## src/rtl/poly_horner_eval.sv

```systemverilog
// poly_horner_eval: sequential fixed-point polynomial evaluator.
// Evaluates y(x) by Horner iteration, one multiply-accumulate per clock.
// coef[0] is the highest power and coef[DEGREE] is the constant term.
// Coefficients and y share one Q format; x carries X_FRAC fractional bits.

module poly_horner_eval #(
  parameter int unsigned DEGREE = 5,
  parameter int unsigned X_W    = 16,
  parameter int unsigned X_FRAC = 14,
  parameter int unsigned COEF_W = 18,
  parameter int unsigned ACC_W  = 32
) (
  input  logic                              clk,
  input  logic                              reset,
  input  logic                              coef_wr,
  input  logic [$clog2(DEGREE+1)-1:0]       coef_addr,
  input  logic signed [COEF_W-1:0]          coef_data,
  output logic                              coef_err,
  input  logic                              in_valid,
  output logic                              in_ready,
  input  logic signed [X_W-1:0]             x,
  output logic                              out_valid,
  input  logic                              out_ready,
  output logic signed [ACC_W-1:0]           y,
  output logic                              sat
);

  localparam int unsigned AW = $clog2(DEGREE + 1);
  // Full-precision product width and one guard bit for the coefficient add.
  localparam int unsigned PW = ACC_W + X_W;
  localparam int unsigned SW = PW + 1;

  typedef enum logic [1:0] {StIdle, StRun, StDone} state_e;

  state_e state_q, state_d;

  // Programmable bank, plus a snapshot taken when x is accepted so a write
  // landing in the acceptance cycle does not disturb the running evaluation.
  logic signed [COEF_W-1:0] coef_q [DEGREE+1];
  logic signed [COEF_W-1:0] eval_q [DEGREE+1];

  logic signed [ACC_W-1:0]  acc_q;
  logic signed [X_W-1:0]    x_q;
  logic [AW-1:0]            k_q;
  logic                     sat_q;
  logic                     coef_err_q;

  logic                     accept;
  logic                     coef_addr_ok;
  logic                     coef_we;

  logic signed [PW-1:0]     acc_ext;
  logic signed [PW-1:0]     x_ext;
  logic signed [PW-1:0]     prod;
  logic signed [PW-1:0]     shifted;
  logic signed [COEF_W-1:0] coef_k;
  logic signed [SW-1:0]     sum;
  logic signed [SW-1:0]     sat_max;
  logic signed [SW-1:0]     sat_min;
  logic signed [ACC_W-1:0]  step_acc;
  logic                     step_sat;

  assign accept       = in_valid && (state_q == StIdle);
  assign coef_addr_ok = (coef_addr <= AW'(DEGREE));
  assign coef_we      = coef_wr && (state_q == StIdle) && coef_addr_ok;

  // FSM state register.
  always_ff @(posedge clk or posedge reset) begin
    if (reset) begin
      state_q <= StIdle;
    end else begin
      state_q <= state_d;
    end
  end

  // FSM next-state: accept in IDLE, iterate DEGREE steps, hold until drained.
  always_comb begin
    state_d = state_q;
    unique case (state_q)
      StIdle: if (in_valid) state_d = StRun;
      StRun:  if (k_q == AW'(DEGREE)) state_d = StDone;
      StDone: if (out_ready) state_d = StIdle;
      default: state_d = StIdle;
    endcase
  end

  // Coefficient bank writes; anything outside IDLE or out of range is dropped.
  always_ff @(posedge clk or posedge reset) begin
    if (reset) begin
      for (int i = 0; i <= int'(DEGREE); i++) begin
        coef_q[i] <= '0;
      end
      coef_err_q <= 1'b0;
    end else begin
      if (coef_we) begin
        coef_q[coef_addr] <= coef_data;
      end
      coef_err_q <= coef_wr && !coef_we;
    end
  end

  // One Horner step: acc*x rescaled by floor shift, plus the next coefficient,
  // clamped to the accumulator range.
  always_comb begin
    acc_ext  = PW'(acc_q);
    x_ext    = PW'(x_q);
    prod     = acc_ext * x_ext;
    shifted  = prod >>> X_FRAC;
    coef_k   = eval_q[k_q];
    sum      = SW'(shifted) + SW'(coef_k);
    sat_max  = '0;
    sat_max[ACC_W-2:0] = '1;
    sat_min  = '1;
    sat_min[ACC_W-2:0] = '0;
    step_sat = 1'b0;
    if (sum > sat_max) begin
      step_acc = sat_max[ACC_W-1:0];
      step_sat = 1'b1;
    end else if (sum < sat_min) begin
      step_acc = sat_min[ACC_W-1:0];
      step_sat = 1'b1;
    end else begin
      step_acc = sum[ACC_W-1:0];
    end
  end

  // Datapath registers: load on acceptance, update once per RUN cycle.
  always_ff @(posedge clk or posedge reset) begin
    if (reset) begin
      acc_q <= '0;
      x_q   <= '0;
      k_q   <= '0;
      sat_q <= 1'b0;
      for (int i = 0; i <= int'(DEGREE); i++) begin
        eval_q[i] <= '0;
      end
    end else if (accept) begin
      acc_q <= ACC_W'(coef_q[0]);
      x_q   <= x;
      k_q   <= AW'(1);
      sat_q <= 1'b0;
      for (int i = 0; i <= int'(DEGREE); i++) begin
        eval_q[i] <= coef_q[i];
      end
    end else if (state_q == StRun) begin
      acc_q <= step_acc;
      sat_q <= sat_q || step_sat;
      k_q   <= k_q + AW'(1);
    end
  end

  // All outputs are decodes of registered state; acc stays frozen in DONE.
  assign in_ready  = (state_q == StIdle);
  assign out_valid = (state_q == StDone);
  assign y         = acc_q;
  assign sat       = sat_q;
  assign coef_err  = coef_err_q;

endmodule

```

## config.mk

```make
export PLATFORM = asap7
export DESIGN_NAME = poly_horner_eval
export DESIGN_NICKNAME = d
export VERILOG_FILES = /design/src/rtl/poly_horner_eval.sv
export SDC_FILE = /design/constraint.sdc
export NUM_CORES = 2
export LEC_CHECK = 0
export BUFFER_PORTS_ARGS = -buffer_cell BUFx2_ASAP7_75t_R
export CAP_MARGIN = 10
export CORE_MARGIN = 2
export CORE_UTILIZATION = 60
export CORNER = WC
export CTS_CLUSTER_SIZE = 16
export DETAILED_ROUTE_END_ITERATION = 10
export GPL_TIMING_DRIVEN = 0
export HOLD_SLACK_MARGIN = 2.0
export PLACE_DENSITY = 0.86
export SETUP_SLACK_MARGIN = 10.0
export SLEW_MARGIN = 20
export SYNTH_ARGS = -nofsm -noshare
export SYNTH_HDL_FRONTEND = slang
export SYNTH_SLANG_ARGS = --single-unit
```

## constraint.sdc

```tcl
# times in ps, capacitances in fF
create_clock -name clk -period 2850 [get_ports clk]
set_clock_uncertainty 10 [all_clocks]
set_input_delay 142.5 -clock clk [delete_from_list [all_inputs] [get_ports clk]]
set_output_delay 142.5 -clock clk [all_outputs]
set_load 1 [all_outputs]
```

## asap7_excerpts/config.mk

```make
# Some lines of asap7/config.mk
# The design's config.mk overrides what is set with ?=.
export DONT_USE_CELLS          = *x1p*_ASAP7* *xp*_ASAP7*
export DONT_USE_CELLS          += SDF* ICG*
export MIN_ROUTING_LAYER       ?= M2
export MIN_CLK_ROUTING_LAYER   ?= M4
export MAX_ROUTING_LAYER       ?= M7
```

## asap7_excerpts/tech.lef

```lef
# Some lines of asap7/lef/asap7_tech_1x_201209.lef
LAYER M2
  TYPE ROUTING ;
  DIRECTION HORIZONTAL ;
  WIDTH 0.018 ;
  PITCH 0.045 0.036 ;
END M2
LAYER M3
  TYPE ROUTING ;
  DIRECTION VERTICAL ;
  PITCH 0.036 ;
  WIDTH 0.018 ;
END M3
LAYER M4
  TYPE ROUTING ;
  DIRECTION HORIZONTAL ;
  PITCH 0.048 ;
  WIDTH 0.024 ;
END M4
LAYER M5
  TYPE ROUTING ;
  DIRECTION VERTICAL ;
  PITCH 0.048 ;
  WIDTH 0.024 ;
END M5
LAYER M6
  TYPE ROUTING ;
  DIRECTION HORIZONTAL ;
  PITCH 0.064 ;
  WIDTH 0.032 ;
END M6
LAYER M7
  TYPE ROUTING ;
  DIRECTION VERTICAL ;
  PITCH 0.064 ;
  WIDTH 0.032 ;
  TYPE ROUTING ;
  DIRECTION VERTICAL ;
END M7
# Some lines of asap7/lef/asap7sc7p5t_28_R_1x_220121a.lef
SITE asap7sc7p5t
  CLASS CORE ;
  SIZE 0.054 BY 0.270 ;
END asap7sc7p5t
```

## asap7_excerpts/setRC.tcl

```tcl
# Some lines of asap7/setRC.tcl
# kohm/um and fF/um, for estimates until the routed wires are extracted.
set_layer_rc -layer M2 -resistance 4.62311E-02 -capacitance 1.84542E-01
set_layer_rc -layer M3 -resistance 3.63251E-02 -capacitance 1.53955E-01
set_layer_rc -layer M4 -resistance 2.03083E-02 -capacitance 1.89434E-01
set_layer_rc -layer M5 -resistance 1.93005E-02 -capacitance 1.71593E-01
set_layer_rc -layer M6 -resistance 1.18619E-02 -capacitance 1.76146E-01
set_layer_rc -layer M7 -resistance 1.25311E-02 -capacitance 1.47030E-01
set_wire_rc -signal -resistance 3.23151E-02 -capacitance 1.73323E-01
set_wire_rc -clock -resistance 5.13971E-02 -capacitance 1.44549E-01
```

## asap7_excerpts/cells.lib

```liberty
/* Parts of the Liberty data used for synthesis and timing (excerpt, values as in the source).
   Cells: for some kinds of gate, the type with the most instances after synthesis. It also covers
   part of the worst setup path after synthesis. Some of that path's arcs have their delay table,
   with only the index points near the path's slews and loads. Of an arc's conditions, only those
   that set its delay on the path are kept. Units and nominal conditions, the same in each file, are
   given once. Everything else is left out. */
/* asap7/lib/NLDM/asap7sc7p5t_AO_RVT_SS_nldm_211120.lib.gz */
library (asap7sc7p5t_AO_RVT_SS_nldm_211120) {
  delay_model : table_lookup;
  capacitive_load_unit (1,ff);
  leakage_power_unit : "1pW";
  time_unit : "1ps";
  voltage_unit : "1V";
  nom_temperature : 100;
  nom_voltage : 0.63;
  operating_conditions (PVT_0P63V_100C) {
    process : 1;
    temperature : 100;
    voltage : 0.63;
  }
  lu_table_template (delay_template_7x7_x1) {
    variable_1 : input_net_transition;
    variable_2 : total_output_net_capacitance;
  }
  cell (AO21x1_ASAP7_75t_R) {
    area : 0.08748;
    pin (Y) {
      direction : output;
      function : "(A1 * A2) + (B)";
      max_capacitance : 46.08;
      timing () {
        related_pin : "A2";
        timing_sense : positive_unate;
        timing_type : combinational;
        cell_fall (delay_template_7x7_x1) {
          index_1 ("20, 40, 80");
          index_2 ("0.72, 1.44");
          values ( \
            "32.7014, 37.2763", \
            "38.4522, 42.9665", \
            "46.2973, 51.1757" \
          );
        }
      }
    }
    pin (A1) {
      direction : input;
      capacitance : 0.514506;
    }
    pin (A2) {
      direction : input;
      capacitance : 0.528252;
    }
    pin (B) {
      direction : input;
      capacitance : 0.529141;
    }
  }
}
/* asap7/lib/NLDM/asap7sc7p5t_INVBUF_RVT_SS_nldm_220122.lib.gz */
library (asap7sc7p5t_INVBUF_RVT_SS_nldm_211120) {
  lu_table_template (delay_template_7x7_x1) {
    variable_1 : input_net_transition;
    variable_2 : total_output_net_capacitance;
  }
  cell (BUFx3_ASAP7_75t_R) {
    area : 0.08748;
    pin (Y) {
      direction : output;
      function : "A";
      max_capacitance : 92.16;
      timing () {
        related_pin : "A";
        timing_sense : positive_unate;
        timing_type : combinational;
        cell_fall (delay_template_7x7_x1) {
          index_1 ("20, 40, 80");
          index_2 ("5.76, 11.52");
          values ( \
            "39.1304, 49.1311", \
            "46.0787, 56.0753", \
            "57.2445, 67.4644" \
          );
        }
      }
    }
    pin (A) {
      direction : input;
      capacitance : 0.587707;
    }
  }
  cell (INVx1_ASAP7_75t_R) {
    area : 0.04374;
    leakage_power () {
      value : 707.158;
    }
    pin (Y) {
      direction : output;
      function : "!A";
      max_capacitance : 46.08;
    }
    pin (A) {
      direction : input;
      capacitance : 0.578766;
    }
  }
}
/* asap7/lib/NLDM/asap7sc7p5t_OA_RVT_SS_nldm_211120.lib.gz */
library (asap7sc7p5t_OA_RVT_SS_nldm_211120) {
  lu_table_template (delay_template_7x7_x1) {
    variable_1 : input_net_transition;
    variable_2 : total_output_net_capacitance;
  }
  cell (OA21x2_ASAP7_75t_R) {
    area : 0.10206;
    leakage_power () {
      value : 2495.68;
    }
    pin (Y) {
      direction : output;
      function : "(A1 * B) + (A2 * B)";
      max_capacitance : 92.16;
    }
    pin (A1) {
      direction : input;
      capacitance : 0.513005;
    }
    pin (A2) {
      direction : input;
      capacitance : 0.542924;
    }
    pin (B) {
      direction : input;
      capacitance : 0.531608;
    }
  }
  cell (OA31x2_ASAP7_75t_R) {
    area : 0.2187;
    pin (Y) {
      direction : output;
      function : "(A1 * B1) + (A2 * B1) + (A3 * B1)";
      max_capacitance : 92.16;
      timing () {
        related_pin : "A2";
        timing_sense : positive_unate;
        timing_type : combinational;
        cell_rise (delay_template_7x7_x1) {
          index_1 ("10, 20, 40");
          index_2 ("2.88, 5.76");
          values ( \
            "44.9407, 55.5139", \
            "48.0502, 58.6208", \
            "54.9563, 65.3906" \
          );
        }
      }
    }
    pin (A1) {
      direction : input;
      capacitance : 0.82115;
    }
    pin (A2) {
      direction : input;
      capacitance : 0.825409;
    }
    pin (A3) {
      direction : input;
      capacitance : 1.00409;
    }
    pin (B1) {
      direction : input;
      capacitance : 0.466158;
    }
  }
}
/* asap7/lib/NLDM/asap7sc7p5t_SEQ_RVT_SS_nldm_220123.lib */
library (asap7sc7p5t_SEQ_RVT_SS_nldm_220123) {
  lu_table_template (delay_template_7x7) {
    variable_1 : input_net_transition;
    variable_2 : total_output_net_capacitance;
  }
  cell (DFFASRHQNx1_ASAP7_75t_R) {
    area : 0.37908;
    pin (QN) {
      direction : output;
      function : "IQN";
      max_capacitance : 46.08;
      timing () {
        related_pin : "CLK";
        timing_sense : non_unate;
        timing_type : rising_edge;
        cell_rise (delay_template_7x7) {
          index_1 ("5, 10");
          index_2 ("1.44, 2.88, 5.76");
          values ( \
            "83.5419, 97.0244, 119.339", \
            "85.3986, 98.8772, 121.191" \
          );
        }
      }
    }
    pin (CLK) {
      direction : input;
      capacitance : 0.433982;
    }
    pin (D) {
      direction : input;
      capacitance : 0.527811;
    }
    pin (RESETN) {
      direction : input;
      capacitance : 0.704025;
    }
    pin (SETN) {
      direction : input;
      capacitance : 1.02641;
    }
    ff (IQN,IQNN) {
      clear : "!SETN";
      clocked_on : "CLK";
      next_state : "!D";
      preset : "!RESETN";
    }
  }
}
/* asap7/lib/NLDM/asap7sc7p5t_SIMPLE_RVT_SS_nldm_211120.lib.gz */
library (asap7sc7p5t_SIMPLE_RVT_SS_nldm_211120) {
  lu_table_template (delay_template_7x7_x1) {
    variable_1 : input_net_transition;
    variable_2 : total_output_net_capacitance;
  }
  cell (FAx1_ASAP7_75t_R) {
    area : 0.20412;
    leakage_power () {
      value : 2874.07;
    }
    pin (CON) {
      direction : output;
      function : "(!A * !B) + (!A * !CI) + (!B * !CI)";
      max_capacitance : 46.08;
    }
    pin (SN) {
      direction : output;
      function : "(A * B * !CI) + (A * !B * CI) + (!A * B * CI) + (!A * !B * !CI)";
      max_capacitance : 46.08;
      timing () {
        related_pin : "A";
        timing_sense : positive_unate;
        timing_type : combinational;
        when : "(!B * CI)";
        cell_rise (delay_template_7x7_x1) {
          index_1 ("20, 40, 80");
          index_2 ("0.72, 1.44, 2.88");
          values ( \
            "55.6282, 75.7053, 115.341", \
            "60.5606, 80.8097, 120.716", \
            "69.244, 90.3261, 130.527" \
          );
        }
      }
    }
    pin (A) {
      direction : input;
      capacitance : 1.68142;
    }
    pin (B) {
      direction : input;
      capacitance : 1.83977;
    }
    pin (CI) {
      direction : input;
      capacitance : 1.3961;
    }
  }
  cell (NAND2x1_ASAP7_75t_R) {
    area : 0.08748;
    leakage_power () {
      value : 1019.9;
    }
    pin (Y) {
      direction : output;
      function : "(!A) + (!B)";
      max_capacitance : 46.08;
    }
    pin (A) {
      direction : input;
      capacitance : 0.924899;
    }
    pin (B) {
      direction : input;
      capacitance : 0.924444;
    }
  }
  cell (NOR2x1_ASAP7_75t_R) {
    area : 0.08748;
    leakage_power () {
      value : 1352.53;
    }
    pin (Y) {
      direction : output;
      function : "(!A * !B)";
      max_capacitance : 46.08;
      timing () {
        related_pin : "A";
        timing_sense : negative_unate;
        timing_type : combinational;
        cell_fall (delay_template_7x7_x1) {
          index_1 ("20, 40, 80");
          index_2 ("1.44, 2.88");
          values ( \
            "21.118, 28.2535", \
            "28.3449, 35.9602", \
            "38.8807, 49.1963" \
          );
        }
      }
    }
    pin (A) {
      direction : input;
      capacitance : 0.940205;
    }
    pin (B) {
      direction : input;
      capacitance : 0.955654;
    }
  }
}
```

## After elaboration in Yosys (flattened, before gate mapping)

Cells that the tools add are included.

| word-level totals | value |
|---|---|
| input bits | 42 |
| word-level logic and storage cells | 65 |
| output and inout bits | 36 |
| register bits after elaboration | 271 |

| cells by class | value |
|---|---|
| reduce and logical (&&, ||, !) cells | 10 |
| equal/unequal tests | 6 |
| multiplexer cells | 20 |
| $add $sub $neg | 2 |
| bitwise gates (word level) | 2 |
| multipliers | 1 |
| order comparisons | 6 |

Operators with widths:

| operator | number |
|---|---|
| 32-bit two-way mux | 4 |
| 108-bit bitwise mux | 1 |
| 18-bit binary-select mux with 3-bit select | 1 |
| 18-bit demux with 3-bit select | 1 |
| 18-bit two-way mux | 3 |
| 32-bit by 16-bit multiplier with 48-bit output | 1 |
| 34-bit by 18-bit adder with 35-bit output | 1 |
| 35-bit by 32-bit greater-than comparator with 1-bit output, second input constant | 1 |
| 35-bit by 32-bit < comparator with 1-bit output, second input constant | 1 |
| 4-bit >= comparator, second input constant | 2 |
| 3-bit NOT with 4-bit output | 2 |
| 2-bit two-way mux | 3 |
| 3-bit two-way mux | 2 |
| 2-bit case mux with 3 select lines | 1 |
| 1-bit logical AND | 5 |
| 4-bit by 1-bit < comparator with 1-bit output, second input constant | 1 |
| 1-bit two-way mux | 4 |
| 2-bit inequality test, second input constant | 2 |
| 3-bit by 1-bit adder with 3-bit output, second input constant | 1 |
| 3-bit == test, second input constant | 1 |
| 3-bit <= comparator, second input constant | 1 |
| 3-bit AND reduction | 1 |
| 2-bit by 1-bit == test with 1-bit output, second input constant | 1 |
| 2-bit == test, second input constant | 1 |
| other kinds (5) | 5 |

## Depth between registers and ports, before layout

| logic depth | value |
|---|---|
| depth after elaboration | 11 |
| mapped depth | 38 |
| gate-level depth less buffers | 33 |

## Worst setup path after synthesis

Ideal clock, no wire load.

| timing | value |
|---|---|
| path kind | register to register |
| start point | register x_q[4] |
| end point | register acc_q[0] (netlist: y[0]) |
| arrival time | 1830.6 ps |
| path buffers | 4 |
| stages on the path, launching flop included | 36 |
| slack | 970.5 ps |
| period minus slack after synthesis | 1879.5 ps |
| setup time | 38.9 ps |
| required time | 2801.1 ps |
| cell sequence | DFFASRHQNx1 > BUFx2 > BUFx2 > NOR2x1 > FAx1 > INVx1 > FAx1 > INVx1 > FAx1 > INVx1 > FAx1 > INVx1 > FAx1 > INVx1 > FAx1 > XNOR2x2 > OR4x1 > AO21x1 > AO21x2 > OR4x1 > OA211x2 > BUFx2 > FAx1 > AO211x2 > AO22x1 > AO31x2 > AO32x1 > AOI221x1 > OR5x1 > AO21x1 > AND3x2 > XNOR2x1 > OA31x2 > NOR3x2 > BUFx3 > AOI221x1 |

| between the ends | value |
|---|---|
| word-level cells in the longest chain between the ends | 7 |
| elaborated cells on any way between the ends | 8 |
| classes of those cells | 1 x add/sub; 1 x mul; 2 x order compare; 4 x mux |

RTL lines:

| what | line | source |
|---|---|---|
| start: declaration | 43 | `logic signed [X_W-1:0] x_q;` |
| start signal: assignment | 131 | `x_q <= '0;` |
| start signal: assignment | 139 | `x_q <= x;` |
| 32-bit by 16-bit multiplier with 48-bit output (*) | 107 | `prod = acc_ext * x_ext;` |
| 34-bit by 18-bit adder with 35-bit output (*) | 110 | `sum = SW'(shifted) + SW'(coef_k);` |
| 35-bit by 32-bit < comparator with 1-bit output | 119 | `end else if (sum < sat_min) begin` |
| 32-bit two-way mux | 119 |  |
| 32-bit two-way mux (*) | 116 | `if (sum > sat_max) begin` |
| 32-bit two-way mux (*) | 145 | `end else if (state_q == StRun) begin` |
| 32-bit two-way mux (*) | 137 | `end else if (accept) begin` |
| end signal: assignment | 138 | `acc_q <= ACC_W'(coef_q[0]);` |
| end signal: assignment | 146 | `acc_q <= step_acc;` |
| end: declaration | 42 | `logic signed [ACC_W-1:0] acc_q;` |

Mark *: on every way between the ends. The rest lies on a longest branch, timed or not. The select of a mux whose other input is x is not followed.
A chain may end at the register's enable or synchronous reset.

## Worst setup path in the final report

| timing | value |
|---|---|
| start point | register x_q[4] |
| end point | register acc_q[24] (netlist: y[24]) |

The elaborated chain is that of the path after synthesis.

## Use of the excerpt's cells after synthesis

Instances and area:

| cell type | number | area (µm²) |
|---|---|---|
| INVx1 | 915 | 40.022 |
| NOR2x1 | 528 | 46.189 |
| FAx1 | 455 | 92.875 |
| NAND2x1 | 291 | 25.457 |
| OA21x2 | 290 | 29.597 |
| DFFASRHQNx1 | 271 | 102.731 |
| AO21x1 | 107 | 9.360 |
| OA31x2 | 9 | 1.968 |
| BUFx3 | 4 | 0.350 |
| types not in the excerpt (36) | 1278 | 142.447 |
| all cells | 4148 | 490.996 |

## Slew, load and delay along the worst setup path after synthesis

Ideal clock, no wire load.

| launch | value |
|---|---|
| path kind | register to register |
| clock arrival at the launching flip-flop | 0.0 ps |

Arcs:

| cell type | pins | transitions | slew at the input (ps) | load capacitance (fF) | arc delay (ps) | arrival at the output (ps) |
|---|---|---|---|---|---|---|
| DFFASRHQNx1 | CLK->QN | rise->rise | 0.0 | 3.84 | 102.6 | 102.6 |
| BUFx2 | A->Y | rise->rise | 75.0 | 6.30 | 62.6 | 165.2 |
| BUFx2 | A->Y | rise->rise | 51.1 | 9.13 | 65.5 | 230.7 |
| NOR2x1 | A->Y | rise->fall | 70.2 | 1.68 | 37.9 | 268.6 |
| FAx1 | A->SN | fall->fall | 37.9 | 0.58 | 62.4 | 330.9 |
| INVx1 | A->Y | fall->rise | 37.2 | 1.84 | 28.6 | 359.6 |
| FAx1 | B->SN | rise->fall | 35.6 | 0.58 | 61.0 | 420.6 |
| INVx1 | A->Y | fall->rise | 36.5 | 1.68 | 27.3 | 447.9 |
| FAx1 | A->SN | rise->fall | 33.4 | 0.58 | 61.2 | 509.1 |
| INVx1 | A->Y | fall->rise | 36.5 | 1.68 | 27.3 | 536.4 |
| FAx1 | A->SN | rise->rise | 33.4 | 0.58 | 55.0 | 591.4 |
| INVx1 | A->Y | rise->fall | 53.3 | 1.84 | 29.1 | 620.5 |
| [... 13 more ...] | -- | -- | -- | -- | -- | -- |
| AO22x1 | B1->Y | rise->rise | 14.0 | 1.87 | 40.5 | 1358.1 |
| AO31x2 | A3->Y | rise->rise | 35.6 | 1.35 | 36.5 | 1394.5 |
| AO32x1 | A1->Y | rise->rise | 20.2 | 2.71 | 51.9 | 1446.4 |
| AOI221x1 | B1->Y | rise->fall | 47.8 | 1.25 | 37.0 | 1483.4 |
| OR5x1 | E->Y | fall->fall | 44.0 | 1.45 | 84.5 | 1567.9 |
| AO21x1 | A2->Y | fall->fall | 34.4 | 0.50 | 35.5 | 1603.4 |
| AND3x2 | B->Y | fall->fall | 14.0 | 2.30 | 31.0 | 1634.4 |
| XNOR2x1 | B->Y | fall->rise | 17.9 | 1.77 | 24.9 | 1659.3 |
| OA31x2 | A2->Y | rise->rise | 38.9 | 4.79 | 61.5 | 1720.8 |
| NOR3x2 | B->Y | rise->fall | 44.1 | 3.88 | 34.8 | 1755.6 |
| BUFx3 | A->Y | fall->fall | 40.3 | 8.18 | 50.4 | 1805.9 |
| AOI221x1 | B2->Y | fall->rise | 34.4 | 0.53 | 24.7 | 1830.6 |

| end of the path | value |
|---|---|
| arrival time | 1830.6 ps |
| required time | 2801.1 ps |
| slack | 970.5 ps |

==> summary by stage <==
Clock tree
Hold repair after CTS inserted 0 buffers. Clock tree synthesis inserted a total of 20 buffers. TritonCTS built the clock tree. The longest clock path from root to sink contains 3 buffers. The library cell used as clock root buffer is BUFx8_ASAP7_75t_R. The clock-pin slew of the registers on the worst-case setup and hold paths is 22 ps. The count of clock tree sinks is 271. The number of setup buffers added after CTS is 0. At the later pin of the worst-skew pair, clock insertion delay measures 135 ps. The maximum level of the CTS H-tree is 1.

The number of cells upsized or downsized after cts is 0.

Floorplan
The full die area is 1060 µm². The total I/O pin count is 78. The initial core utilization is 0.607.

The floorplan step defined a core boundary enclosing 808 µm². The number of cell rows is 105. From bottom edge to top edge, the die measures 32.6 µm. The die width is 32.6 µm.

STA
The number of slew-limit violations in the final report came to 0. The share of the clock period used by the worst path is 0.767. For the pin with the worst max-slew slack, the measured transition is 236 ps. The final critical path time including I/O delays and setup is 2187 ps. Timing would allow up to 0.457 GHz. Headroom to the max-slew limit came out at 0.261.

For the final routed database, the setup TNS stands at 0 ps. The hold violation count in the final report is 0. The setup slack after layout is 663 ps. Setup repair after global routing left no endpoint under its margin. The final count of negative-setup-slack endpoints is 0.

Routing
Dividing the detail-routed wire length by the instance count gives 2.44 µm. The first routing iteration left 855 violations. The wire length reported by the detailed router is 11700 µm. Summing over every cut layer, the via total after detailed routing is 35800. The post-route antenna net violation count is 0. The via-per-instance ratio is 7.46. The first detailed-routing pass took 6 iterations. The DRC violation count after routing is 0.

Cells and area
The post-route cell area is 526 µm². The number of antenna diodes is 0. At the end of the flow the core is filled with cells to 0.650.

In the final layout, the share of cells above drive strength 1 is 0.283. The area growth from synthesis to layout is 7.08%. The final layout contains 5027 nets.

Yosys
For this run, the leading register cell type out of synthesis is DFFASRHQNx1_ASAP7_75t_R. Of all flip-flops after synthesis, the portion carrying an async set or reset was 1.00. For this run, the number of Yosys warnings is 1. The post-synthesis cell type count is 45. A synthesized cell averages 0.118 µm².

The share of the synthesized area in the top cell type is 0.209. Synthesis produced a netlist whose cell count is 4148. By area the synthesized netlist is led by DFFASRHQNx1_ASAP7_75t_R, FAx1_ASAP7_75t_R, NOR2x1_ASAP7_75t_R.

The flip-flop and latch count after synthesis is 271. Summed over all instances, the cell type with the most area after synthesis is DFFASRHQNx1_ASAP7_75t_R. The synthesized netlist occupies a cell area of 491 µm². The part of the Yosys area used for sequential elements is 0.209.

Setup path
The element type at the critical path end is a register. STA puts the critical path data required time at 2935 ps. The library cell appearing most often on the critical path is FAx1_ASAP7_75t_R. The total buffers and inverters traversed by the critical path is 9. The largest delay contributor family on the critical path is adder cells. Along the worst path, the maximum fanout reaches 10. Among all stages on the critical path, the largest delay is contributed by FAx1_ASAP7_75t_R. The critical path launch point type is a register. STA puts the critical path data arrival time at 2272 ps. The type of the worst setup path is register to register.

The largest incremental delay on the critical path is 183 ps.

GRT
The largest net degree at the start of global routing is 34. The number of global-route vias before repair is 33500. In the global route stage, overall resource usage came out at 0.131. The first global-routing pass estimated 18100 µm of wire. The total overflow left after global routing is 0.

Placement
The congestion estimate from routability-driven global placement came to 0.636. The minimum setup slack after placement is 712 ps. Port buffering added 77 buffers. The half-perimeter wire length after placement is 9740 µm. The total cell area at the placement stage is 519 µm².

Job
The number of violations of the max-capacitance limit is 0.

Min path
The worst hold-check path type is input port to async pin.

Run status
The flow ran to the end, and the final reports show no timing, DRC or antenna violations.
## Yosys cell counts (all sizes together), types with 11 or more instances
cell	number
AND3	51
AND2	165
AO221	21
AOI21	86
NOR2	528
INV	915
OAI21	20
MAJ	72
AOI221	18
DFFASRHQN	271
OA211	62
AOI211	11
XNOR2	121
FA	455
AND4	25
OR2	103
XOR2	90
NAND2	291
OA21	290
AO21	108
OR3	98
BUF	237
OR4	31
## area by class of cell
class | count | area (µm²)
Tap cell | 263 | 7.67
Fill cell | 4017 | 283
Multi-Input combinational cell | 2724 | 330
Inverter | 915 | 40.1
Clock inverter | 1 | 0.379
Clock buffer | 21 | 6.05
Tie cell | 271 | 11.9
Sequential cell | 271 | 103
Timing Repair Buffer | 90 | 8.79
Buffer | 237 | 17.9
## path summary, 6_finish.rpt
| kind | depth (start not counted) | endpoint | slack [ps] | startpoint |
|---|---|---|---|---|
| hold reg to reg | 1 | eval_q[58] | 75 | eval_q[58] |
| setup reg to reg | 33 | y[24] | 663 | x_q[4] |
| min in group clk | 2 | x_q[7] | 32 | x[7] |
| hold / removal | 2 | coef_q[88] | 25 | reset |
| setup / recovery | 33 | y[24] | 663 | x_q[4] |
| max in group asynchronous | 6 | eval_q[21] | 2555 | reset |
## metal layers
metal  routed length, µm  track usage  part of all wire
M2                  3290        0.286              0.28
M3                  6070        0.286              0.52
M4                  1880       0.0362              0.16
M5                   436       0.0291             0.037
M6                    14            0            0.0012
M7                     0            0                 0
## worst register-to-register path: cells and delay by family, from the launching register on
family | cells | stage delay [ps]
buffers and inverters | 9 | 480
and+or+nand+nor | 9 | 475
xor gates and xnor gates | 2 | 124
DFF | 1 | 140
adders and majority gates | 6 | 551
AOI/OAI and AO/OA | 7 | 368
## cells in the final DEF (no fill, tap or decap), drive strengths merged, types with 25 or more instances in the layout
cell	netlist	final
INV	915	915
NOR2	528	528
FA	455	455
BUF	237	348
NAND2	291	291
OA21	290	290
DFFASRHQN	271	271
TIEHI	1	271
AND2	165	165
XNOR2	121	121
AO21	108	108
OR2	103	103
OR3	98	98
XOR2	90	90
AOI21	86	86
MAJ	72	72
OA211	62	62
AND3	51	51
OR4	31	31
AND4	25	25
## per-stage QoR
step | hold WS, ps | cells
3_3_place_gp | 71.5 | 4758
6_report | 24.5 | 4793
4_1_cts | 22.5 | 4789
5_1_grt | 20.5 | 4793
3_5_place_dp | 73.6 | 4767
2_1_floorplan | 68.4 | 4418
## state kept, by name (all words and copies together) (netlist names)
| name | flops |
|---|---|
| coef_q | 108 |
| eval_q | 108 |
| y | 32 |
| x_q | 16 |
| k_q | 3 |
| state_q | 2 |
| coef_err | 1 |
| sat | 1 |
## logic make-up (layout without fill, tap and decap cells)
group / Yosys count / in the layout / share of synthesized area
buffers and inverters: 1152 / 1264 / 0.118
xor gates and xnor gates: 211 / 211 / 0.0690
other: 1 / 271 / 0.0000891
and+or+nand+nor: 1313 / 1313 / 0.238
DFF: 271 / 271 / 0.209
adders and majority gates: 527 / 527 / 0.208
AOI/OAI and AO/OA: 673 / 673 / 0.157
Power is not shown: default switching activity piles up to over one toggle a cycle in this logic, so the estimate is an artifact.
